[src/rtl/tone_gen_pkg.sv]
// Shared constants for the multi-channel tone generator: register offsets,
// STAT bit positions and the default duration prescaler.
package tone_gen_pkg;

    // Per-channel word offsets within the {channel, reg} address
    localparam int unsigned REG_HALF  = 0;
    localparam int unsigned REG_DUR   = 1;
    localparam int unsigned REG_STAT  = 2;
    localparam int unsigned REG_IRQEN = 3;

    // STAT register bit positions
    localparam int unsigned ACTIVE = 0;
    localparam int unsigned DONE   = 1;
    localparam int unsigned STOP   = 2;

    // clk_125mhz cycles per 1 ms duration tick
    localparam int unsigned TICK_DIV_DEFAULT = 125000;

endpackage

[src/rtl/tone_channel.sv]
// One tone channel: half-period, remaining duration, phase counter, active,
// sticky done, irq enable and the registered square-wave output.
module tone_channel
    import tone_gen_pkg::*;
#(
    parameter int unsigned CNT_W = 20,
    parameter int unsigned DUR_W = 16
) (
    input  logic             clk_125mhz,
    input  logic             reset,
    input  logic             tick_i,
    input  logic             wr_half_i,
    input  logic             wr_dur_i,
    input  logic             wr_stat_i,
    input  logic             wr_irqen_i,
    input  logic [31:0]      wdata_i,
    output logic [CNT_W-1:0] half_o,
    output logic [DUR_W-1:0] remaining_o,
    output logic             active_o,
    output logic             done_o,
    output logic             irq_en_o,
    output logic             tone_o
);

    logic [CNT_W-1:0] half_q, half_d;
    logic [CNT_W-1:0] phase_q, phase_d;
    logic [DUR_W-1:0] rem_q, rem_d;
    logic             active_q, active_d;
    logic             done_q, done_d;
    logic             irq_en_q, irq_en_d;
    logic             tone_q, tone_d;
    logic             expire;
    logic             unused_wdata;

    // Only the low bits of the bus word reach any register
    assign unused_wdata = ^wdata_i;

    // Next state: phase/duration first, then bus actions; start overrides all
    always_comb begin
        half_d   = half_q;
        phase_d  = phase_q;
        rem_d    = rem_q;
        active_d = active_q;
        done_d   = done_q;
        irq_en_d = irq_en_q;
        tone_d   = tone_q;
        expire   = 1'b0;

        if (active_q) begin
            if (half_q == '0) begin
                phase_d = '0;
                tone_d  = 1'b0;
            end else if (phase_q >= half_q - CNT_W'(1)) begin
                // >= so that a shrunk HALF wraps at once instead of running away
                phase_d = '0;
                tone_d  = ~tone_q;
            end else begin
                phase_d = phase_q + CNT_W'(1);
            end
            // remaining == 0 means play forever
            if (tick_i && (rem_q != '0)) begin
                if (rem_q == DUR_W'(1)) begin
                    expire = 1'b1;
                end else begin
                    rem_d = rem_q - DUR_W'(1);
                end
            end
        end

        if (expire) begin
            active_d = 1'b0;
            done_d   = 1'b1;
            tone_d   = 1'b0;
            phase_d  = '0;
        end else if (wr_stat_i && wdata_i[DONE]) begin
            done_d = 1'b0;
        end

        if (wr_stat_i && wdata_i[STOP]) begin
            active_d = 1'b0;
            tone_d   = 1'b0;
            phase_d  = '0;
        end

        if (wr_half_i) begin
            half_d = wdata_i[CNT_W-1:0];
        end
        if (wr_irqen_i) begin
            irq_en_d = wdata_i[0];
        end

        // A start beats a same-cycle expiry, so done keeps its old value
        if (wr_dur_i) begin
            active_d = 1'b1;
            phase_d  = '0;
            tone_d   = 1'b0;
            rem_d    = wdata_i[DUR_W-1:0];
            done_d   = done_q;
        end
    end

    // Channel state registers
    always_ff @(posedge clk_125mhz or posedge reset) begin
        if (reset) begin
            half_q   <= '0;
            phase_q  <= '0;
            rem_q    <= '0;
            active_q <= 1'b0;
            done_q   <= 1'b0;
            irq_en_q <= 1'b0;
            tone_q   <= 1'b0;
        end else begin
            half_q   <= half_d;
            phase_q  <= phase_d;
            rem_q    <= rem_d;
            active_q <= active_d;
            done_q   <= done_d;
            irq_en_q <= irq_en_d;
            tone_q   <= tone_d;
        end
    end

    assign half_o      = half_q;
    assign remaining_o = rem_q;
    assign active_o    = active_q;
    assign done_o      = done_q;
    assign irq_en_o    = irq_en_q;
    assign tone_o      = tone_q;

endmodule

[src/rtl/tone_gen_multi.sv]
// Multi-channel memory-mapped square-wave tone generator: shared 1 ms
// prescaler, bus decode, read mux, tone mix and registered interrupt.
module tone_gen_multi
    import tone_gen_pkg::*;
#(
    parameter int unsigned NCH      = 2,
    parameter int unsigned CNT_W    = 20,
    parameter int unsigned DUR_W    = 16,
    parameter int unsigned TICK_DIV = TICK_DIV_DEFAULT
) (
    input  logic                   clk_125mhz,
    input  logic                   reset,
    input  logic                   cs,
    input  logic                   we,
    input  logic [$clog2(NCH)+1:0] addr,
    input  logic [31:0]            wdata,
    output logic [31:0]            rdata,
    output logic [NCH-1:0]         tone,
    output logic                   mix,
    output logic                   irq
);

    localparam int unsigned CH_W = (NCH > 1) ? $clog2(NCH) : 1;
    localparam int unsigned PW   = (TICK_DIV > 1) ? $clog2(TICK_DIV) : 1;

    logic [PW-1:0]    presc_q, presc_d;
    logic             tick;
    logic             irq_q, irq_d;
    logic [CH_W-1:0]  ch_sel;
    logic [1:0]       reg_sel;
    logic             ch_valid;
    logic             wr_en;

    logic [CNT_W-1:0] half_a [NCH];
    logic [DUR_W-1:0] rem_a  [NCH];
    logic [NCH-1:0]   active_v;
    logic [NCH-1:0]   done_v;
    logic [NCH-1:0]   ien_v;

    // Address split: upper bits pick the channel, low two bits the register
    if (NCH > 1) begin : g_ch_idx
        assign ch_sel = addr[$clog2(NCH)+1:2];
    end else begin : g_ch_one
        assign ch_sel = '0;
    end
    assign reg_sel  = addr[1:0];
    assign ch_valid = (32'(ch_sel) < 32'(NCH));
    assign wr_en    = cs & we & ch_valid;

    // Free-running prescaler; tick in the cycle it sits at TICK_DIV-1
    assign tick = (presc_q == PW'(TICK_DIV - 1));
    always_comb begin
        presc_d = tick ? '0 : presc_q + PW'(1);
    end

    // Interrupt follows done & enable one cycle late
    always_comb begin
        irq_d = |(done_v & ien_v);
    end

    // Prescaler and interrupt registers
    always_ff @(posedge clk_125mhz or posedge reset) begin
        if (reset) begin
            presc_q <= '0;
            irq_q   <= 1'b0;
        end else begin
            presc_q <= presc_d;
            irq_q   <= irq_d;
        end
    end

    for (genvar i = 0; i < NCH; i++) begin : g_ch
        logic sel;
        assign sel = wr_en && (ch_sel == CH_W'(i));

        tone_channel #(
            .CNT_W (CNT_W),
            .DUR_W (DUR_W)
        ) u_ch (
            .clk_125mhz  (clk_125mhz),
            .reset       (reset),
            .tick_i      (tick),
            .wr_half_i   (sel && (reg_sel == 2'(REG_HALF))),
            .wr_dur_i    (sel && (reg_sel == 2'(REG_DUR))),
            .wr_stat_i   (sel && (reg_sel == 2'(REG_STAT))),
            .wr_irqen_i  (sel && (reg_sel == 2'(REG_IRQEN))),
            .wdata_i     (wdata),
            .half_o      (half_a[i]),
            .remaining_o (rem_a[i]),
            .active_o    (active_v[i]),
            .done_o      (done_v[i]),
            .irq_en_o    (ien_v[i]),
            .tone_o      (tone[i])
        );
    end

    // Read mux; unused bits and out-of-range channels read 0
    always_comb begin
        rdata = '0;
        if (ch_valid) begin
            case (reg_sel)
                2'(REG_HALF):  rdata[CNT_W-1:0] = half_a[ch_sel];
                2'(REG_DUR):   rdata[DUR_W-1:0] = rem_a[ch_sel];
                2'(REG_STAT): begin
                    rdata[ACTIVE] = active_v[ch_sel];
                    rdata[DONE]   = done_v[ch_sel];
                end
                default:       rdata[0] = ien_v[ch_sel];
            endcase
        end
    end

    assign mix = |tone;
    assign irq = irq_q;

endmodule
[config.mk]
export PLATFORM = ihp-sg13g2
export DESIGN_NAME = tone_gen_multi
export DESIGN_NICKNAME = d
export VERILOG_FILES = /design/src/rtl/tone_gen_pkg.sv /design/src/rtl/tone_channel.sv /design/src/rtl/tone_gen_multi.sv
export SDC_FILE = /design/constraint.sdc
export NUM_CORES = 1
export LEC_CHECK = 0
export BUFFER_PORTS_ARGS = -buffer_cell sg13g2_buf_2
export CORE_ASPECT_RATIO = 0.7
export CORE_UTILIZATION = 60
export CTS_BUF_LIST = sg13g2_buf_8
export DETAILED_ROUTE_END_ITERATION = 7
export PLACE_DENSITY = 0.91
export RECOVER_POWER = 25
export SETUP_SLACK_MARGIN = 0.2
export SLEW_MARGIN = 25
export SYNTH_ARGS = -nofsm -noshare
export SYNTH_HDL_FRONTEND = slang
export SYNTH_SLANG_ARGS = --single-unit
[constraint.sdc]
create_clock -name clk_125mhz -period 5.09 [get_ports clk_125mhz]
set_input_delay 1.018 -clock clk_125mhz [delete_from_list [all_inputs] [get_ports clk_125mhz]]
set_output_delay 1.018 -clock clk_125mhz [all_outputs]
set_load 0.03 [all_outputs]
==> flow_metrics.env, run 1 <==
export IMPL_dp_cells=1123
export IMPL_drt_metal2_wl_um=16300
export IMPL_yosysWarnings=1
export IMPL_finalWeightedCongestion=0.515
export IMPL_routed_wl_um=34100
export IMPL_die_h_um=176
export IMPL_hold_ws_ps=294
export IMPL_dieArea_mm2=0.0417
export IMPL_powerDensity_mw_per_mm2=213
export IMPL_min_period_ps=3410
export IMPL_synth_cell_types=35
export IMPL_grt_usage=0.107
export IMPL_postCtsHoldBufs=0
export IMPL_cts_tree="built"
export IMPL_crit_chain="buf_2, buf_1, buf_1, mux4_1, nor2b_1, buf_2"
export IMPL_nets=1213
export IMPL_synth_area_leaders="dfrbpq_1 40%, o21ai_1 5.0%, nand2_1 4.2%"
export IMPL_portBuffers=50
export IMPL_grt_overflow=0
export IMPL_die_x_um=237
export IMPL_h_tree_depth=5
export IMPL_worst_slack_ps=1680
export IMPL_crit_type="primary input to output port"
export IMPL_max_freq_mhz=293
export IMPL_worst_pin_slew_ps=635
export IMPL_start_util=0.625
export IMPL_ant_nets=0
export IMPL_maxSlewViolCount=0
export IMPL_hold_violations=0
export IMPL_period_share=0.671
export IMPL_postLayoutCoreUtil=0.663
export IMPL_slew_limit_headroom=0.747
export IMPL_syn_area_per_cell_um2=15.2
export IMPL_endpoint_kind="output port"
export IMPL_crit_fanout=8
export IMPL_switching_share=0.266
export IMPL_p_leak_nw=694
export IMPL_status="finished, violations left"
export IMPL_ctsResizeCount=0
export IMPL_wire_per_inst_um=28.9
export IMPL_reg2reg_slack_ps=2190
export IMPL_maxCapViolCount=0
export IMPL_worst_setup_path_start_kind="primary input"
export IMPL_grt_pass1_wl_um=54000
export IMPL_root_buffer="buf_8"
export IMPL_yosysTopAreaCellShare=0.395
export IMPL_drc=0
export IMPL_internal_power_mw=2.84
export IMPL_diodes=0
export IMPL_clk_latency_ps=300
export IMPL_dpl_cell_area_mm2=0.0169
export IMPL_cts_sinks=138
export IMPL_first_global_vias=8161
export IMPL_tap_cells=0
export IMPL_power_frac_seq=0.506
export IMPL_p_clk_frac=0.281
export IMPL_cts_buffers=49
export IMPL_dr_total_vias=8284
export IMPL_yosys_area_top_type="dfrbpq_1"
export IMPL_cts_setup_buffers=0
export IMPL_area_growth_pct=6.11
export IMPL_clk_path_buf_depth=3
export IMPL_hold_depth=1
export IMPL_max_vdd_ir_drop_mv=4.54
export IMPL_fillerInstances=1278
export IMPL_syn_area_mm2=0.0171
export IMPL_cts_clk_slew_worst_paths_ps=20
export IMPL_drive_gt1_frac=0.0981
export IMPL_fin_area_mm2=0.0181
export IMPL_min_path_type="flip-flop to flip-flop"
export IMPL_grt_max_degree=17
export IMPL_finalSetupTns_ps=0
export IMPL_min_from="presc_q[7]$_DFF_PP0_"
export IMPL_worstReg2RegStart="g_ch[1].u_ch.half_o[1]$_DFFE_PP0P_"
export IMPL_ios=75
export IMPL_rsz0062_at_grt="no"
export IMPL_p_switching_mw=1.03
export IMPL_num_rows=36
export IMPL_fin_worst_skew_ps=8.62
export IMPL_dr_pass1_iters=5
export IMPL_r2r_end="g_ch[1].u_ch.phase_q[16]$_DFFE_PP0P_"
export IMPL_violations="max-fanout violations"
export IMPL_crit_slowest_cell="buf_1"
export IMPL_r2r_cells=10
export IMPL_instances_no_fill=1182
export IMPL_setup_viol=0
export IMPL_pre_cts_slack_ps=1710
export IMPL_core_area_mm2=0.0274
export IMPL_place_hpwl_um=25800
export IMPL_first_iter_violations=544
export IMPL_worstPathRequired_ps=4070
export IMPL_drv_fanout=1
export IMPL_ys_seq_area_frac=0.395
export IMPL_synth_seq_cells=138
export IMPL_via_per_inst=7.01
export IMPL_dr_wl_metal4_um=1920
export IMPL_max_stage_delay_ps=390
export IMPL_arrival_ps=2390
export IMPL_pwr_share_comb=0.213
export IMPL_antenna_found_initial=0
export IMPL_p_total_mw=3.87
export IMPL_holdPathEnd="presc_q[7]$_DFF_PP0_"
export IMPL_synth_cells=1126
export IMPL_metal3_wirelength_um=15900
-- how the worst max path moves through the flow --
stage	depth (start not counted)	start	to
6_report	6	addr[0]	rdata[9]
5_1_grt	6	addr[0]	rdata[8]
3_3_place_gp	6	addr[0]	rdata[8]
4_1_cts	6	addr[0]	rdata[9]
3_5_place_dp	6	addr[0]	rdata[8]
2_1_floorplan	1	reset	g_ch[0].u_ch.active_o$_DFFE_PP0P_
-- kinds of logic (layout without fill, tap and decap cells) --
kind of cell | after synthesis | in the layout | share of synthesized area
compound gates | 214 | 214 | 0.130
xor+xnor | 77 | 77 | 0.0654
buf+inv | 187 | 232 | 0.0873
flops | 138 | 138 | 0.395
mux | 53 | 53 | 0.0749
other cells | 1 | 12 | 0.000424
simple gates | 456 | 456 | 0.247
-- registers in the layout, summed over array words and instances, names as in the netlist --
name / count
g_ch.u_ch.tone_o: 2
g_ch.u_ch.active_o: 2
g_ch.u_ch.done_o: 2
g_ch.u_ch.remaining_o: 32
irq: 1
g_ch.u_ch.phase_q: 40
presc_q: 17
g_ch.u_ch.irq_en_o: 2
g_ch.u_ch.half_o: 40
-- cell usage after synthesis (all sizes together) --
cell,count
and4,7
dfrbpq,138
or2,8
o21ai,94
inv,53
nor2,68
nor4,29
a22oi,18
nor3,53
or4,10
mux2,37
xor2,27
a221oi,22
nand4,20
nor2b,29
nand2b,42
a21o,27
nand3b,12
tielo,1
and3,10
or3,5
a21oi,53
xnor2,50
nand3,38
mux4,16
buf,134
and2,23
nand2,102
-- critical path: cells and delay by family --
family	cells	cell delay, ps
AND/OR/NAND/NOR	1	140
buffers and inverters	4	950
multiplexers	1	280
-- per-layer routing --
layer   share of wire  GRT usage
Metal3           0.47      0.180
Metal5        0.00035          0
Metal2           0.48      0.254
Metal4          0.056    0.00290
-- layout make-up --
class / count / area (um^2) / area share
multi-input cells: 800 / 8840 / 0.487
flip-flops and latches: 138 / 6760 / 0.373
clock buffers: 49 / 1160 / 0.0637
repair buffers: 120 / 960 / 0.0529
inverters: 53 / 288 / 0.0159
tie cells: 12 / 87.1 / 0.00480
clock inverters: 10 / 54.4 / 0.00300
-- power groups by stage --
stage | Clock (mW) | Combinational [mW] | Sequential, mW
4_1_cts | 1.08 | 0.813 | 1.95
6_report | 1.09 | 0.824 | 1.96
3_3_place_gp | 0 | 0.764 | 1.95
2_1_floorplan | 0 | 0.785 | 1.83
3_5_place_dp | 0 | 0.803 | 1.96
5_1_grt | 1.14 | 0.903 | 1.98
-- layout by cell type (no fill, tap or decap), types with 27 or more instances in the layout --
master / netlist / layout
o21ai_1: 94 / 94
dfrbpq_1: 138 / 138
a21oi_1: 48 / 48
buf_8: 5 / 49
nand2_1: 100 / 100
buf_1: 94 / 71
inv_1: 53 / 63
nor3_1: 49 / 49
buf_2: 19 / 49
xnor2_1: 50 / 50
nor2b_1: 29 / 29
nand2b_1: 42 / 42
nor2_1: 68 / 68
xor2_1: 27 / 27
mux2_1: 37 / 37
a21o_1: 27 / 27
nand3_1: 38 / 38
(Power assumes the default switching activity.)
==> run 2: changes to the inputs <==
==> constraint.sdc (replaced) <==
create_clock -name clk_125mhz -period 3.2 [get_ports clk_125mhz]
set_input_delay 0.64 -clock clk_125mhz [delete_from_list [all_inputs] [get_ports clk_125mhz]]
set_output_delay 0.64 -clock clk_125mhz [all_outputs]
set_load 0.03 [all_outputs]
==> flow_metrics.env, run 2 (same netlist as run 1, synthesis figures left out) <==
export IMPL_dr_wl_metal4_um=1480
export IMPL_min_period_ps=2700
export IMPL_cts_buffers=49
export IMPL_maxCapViolCount=0
export IMPL_worst_pin_slew_ps=490
export IMPL_ios=75
export IMPL_portBuffers=50
export IMPL_arrival_ps=2880
export IMPL_worstPathRequired_ps=3380
export IMPL_pre_cts_slack_ps=578
export IMPL_postCtsHoldBufs=0
export IMPL_die_x_um=237
export IMPL_cts_clk_slew_worst_paths_ps=30
export IMPL_maxSlewViolCount=0
export IMPL_violations="max-fanout violations"
export IMPL_ant_nets=0
export IMPL_tap_cells=0
export IMPL_dpl_cell_area_mm2=0.0170
export IMPL_clk_latency_ps=300
export IMPL_drc=0
export IMPL_max_stage_delay_ps=360
export IMPL_grt_pass1_wl_um=54100
export IMPL_crit_fanout=7
export IMPL_area_growth_pct=6.44
export IMPL_hold_violations=0
export IMPL_nets=1220
export IMPL_p_leak_nw=686
export IMPL_drt_metal2_wl_um=16400
export IMPL_crit_chain="nor4_1, nand4_1, nor4_1, nand4_1, nand2_1, a21oi_1, buf_2, buf_1, nand3_1, a21oi_2, a21o_1"
export IMPL_dieArea_mm2=0.0417
export IMPL_dr_pass1_iters=4
export IMPL_layout_common_cells="138 x dfrbpq_1, 100 x nand2_1, 94 x o21ai_1"
export IMPL_first_global_vias=8106
export IMPL_via_per_inst=6.82
export IMPL_start_util=0.625
export IMPL_worst_setup_path_start_kind="flip-flop"
export IMPL_status="finished, violations left"
export IMPL_min_path_type="flip-flop to flip-flop"
export IMPL_cts_tree="built"
export IMPL_r2r_cells=11
export IMPL_wire_per_inst_um=28.5
export IMPL_max_freq_mhz=371
export IMPL_num_rows=36
export IMPL_powerDensity_mw_per_mm2=338
export IMPL_first_iter_violations=570
export IMPL_cts_sinks=138
export IMPL_h_tree_depth=5
export IMPL_core_area_mm2=0.0274
export IMPL_root_buffer="buf_8"
export IMPL_instances_no_fill=1189
export IMPL_grt_overflow=0
export IMPL_setup_viol=0
export IMPL_period_share=0.843
export IMPL_place_hpwl_um=25800
export IMPL_grt_usage=0.108
export IMPL_max_vdd_ir_drop_mv=18.1
export IMPL_fin_area_mm2=0.0182
export IMPL_mostFrequentLayoutCell="dfrbpq_1"
export IMPL_worst_slack_ps=501
export IMPL_fillerInstances=1296
export IMPL_antenna_found_initial=0
export IMPL_crit_type="flip-flop to flip-flop"
export IMPL_multi_input_area_mm2=0.00884
export IMPL_fin_worst_skew_ps=7.28
export IMPL_p_total_mw=6.15
export IMPL_cp_buffers_inverters=2
export IMPL_crit_slowest_cell="nand4_1"
export IMPL_slew_limit_headroom=0.804
export IMPL_ctsResizeCount=0
export IMPL_seq_area_mm2=0.00676
export IMPL_finalSetupTns_ps=0
export IMPL_rsz0062_at_grt="no"
export IMPL_drive_gt1_frac=0.100
export IMPL_dr_total_vias=8110
export IMPL_cts_setup_buffers=0
export IMPL_cp_depth=11
export IMPL_dp_cells=1130
export IMPL_clk_path_buf_depth=3
export IMPL_endpoint_kind="flip-flop"
export IMPL_die_h_um=176
export IMPL_routed_wl_um=33900
export IMPL_grt_max_degree=17
export IMPL_metal3_wirelength_um=15900
export IMPL_finalWeightedCongestion=0.524
export IMPL_crit_family="simple AND/OR/NAND/NOR gates"
export IMPL_drv_fanout=1
export IMPL_diodes=0
export IMPL_hold_depth=1
## run 2: cell count changes in the layout (fill, tap and decap cells not counted), sizes merged
cell,previous run,this run
buf,169,176
## run 2: worst paths after layout
check                                                   startpoint                                    to  slack [ps]
min in group asynchronous                                    reset    g_ch[0].u_ch.half_o[1]$_DFFE_PP0P_         840
max                        g_ch[0].u_ch.remaining_o[3]$_DFFE_PP0P_   g_ch[0].u_ch.phase_q[5]$_DFFE_PP0P_         500
max in group asynchronous                                    reset  g_ch[1].u_ch.phase_q[19]$_DFFE_PP0P_        1640
min reg2reg                                   presc_q[4]$_DFF_PP0_                  presc_q[4]$_DFF_PP0_         300
max reg2reg                g_ch[0].u_ch.remaining_o[3]$_DFFE_PP0P_   g_ch[0].u_ch.phase_q[5]$_DFFE_PP0P_         500
min                                           presc_q[4]$_DFF_PP0_                  presc_q[4]$_DFF_PP0_         300
## run 2: per-layer routing
layer   global-route usage  up-vias  share of wire
Metal4             0.00114        8          0.044
Metal2               0.255     3731           0.48
Metal3               0.181      277           0.47
Metal5             0.00126        -         0.0040
Metal1                   -     4094              -
## run 2: through the flow
stage / hold slack (ps) / util
2_1_floorplan: 267 / -
3_3_place_gp: 278 / 0.621
3_5_place_dp: 292 / 0.621
4_1_cts: 300 / 0.665
5_1_grt: 320 / 0.665
6_report: 298 / 0.665
## run 2: power breakdown
part	internal [mW]	switching [mW]
sequential	2.78	0.321
clock	1.13	0.591
combinational	0.605	0.719
total	4.52	1.63
## run 2: final cells by class
type,instances,share of cell area
sequential,138,0.371
tie,12,0.00479
clock buffer,49,0.0635
clock inverter,10,0.00299
inverter,53,0.0159
timing repair buffer,127,0.0558
multi-input combinational,800,0.486
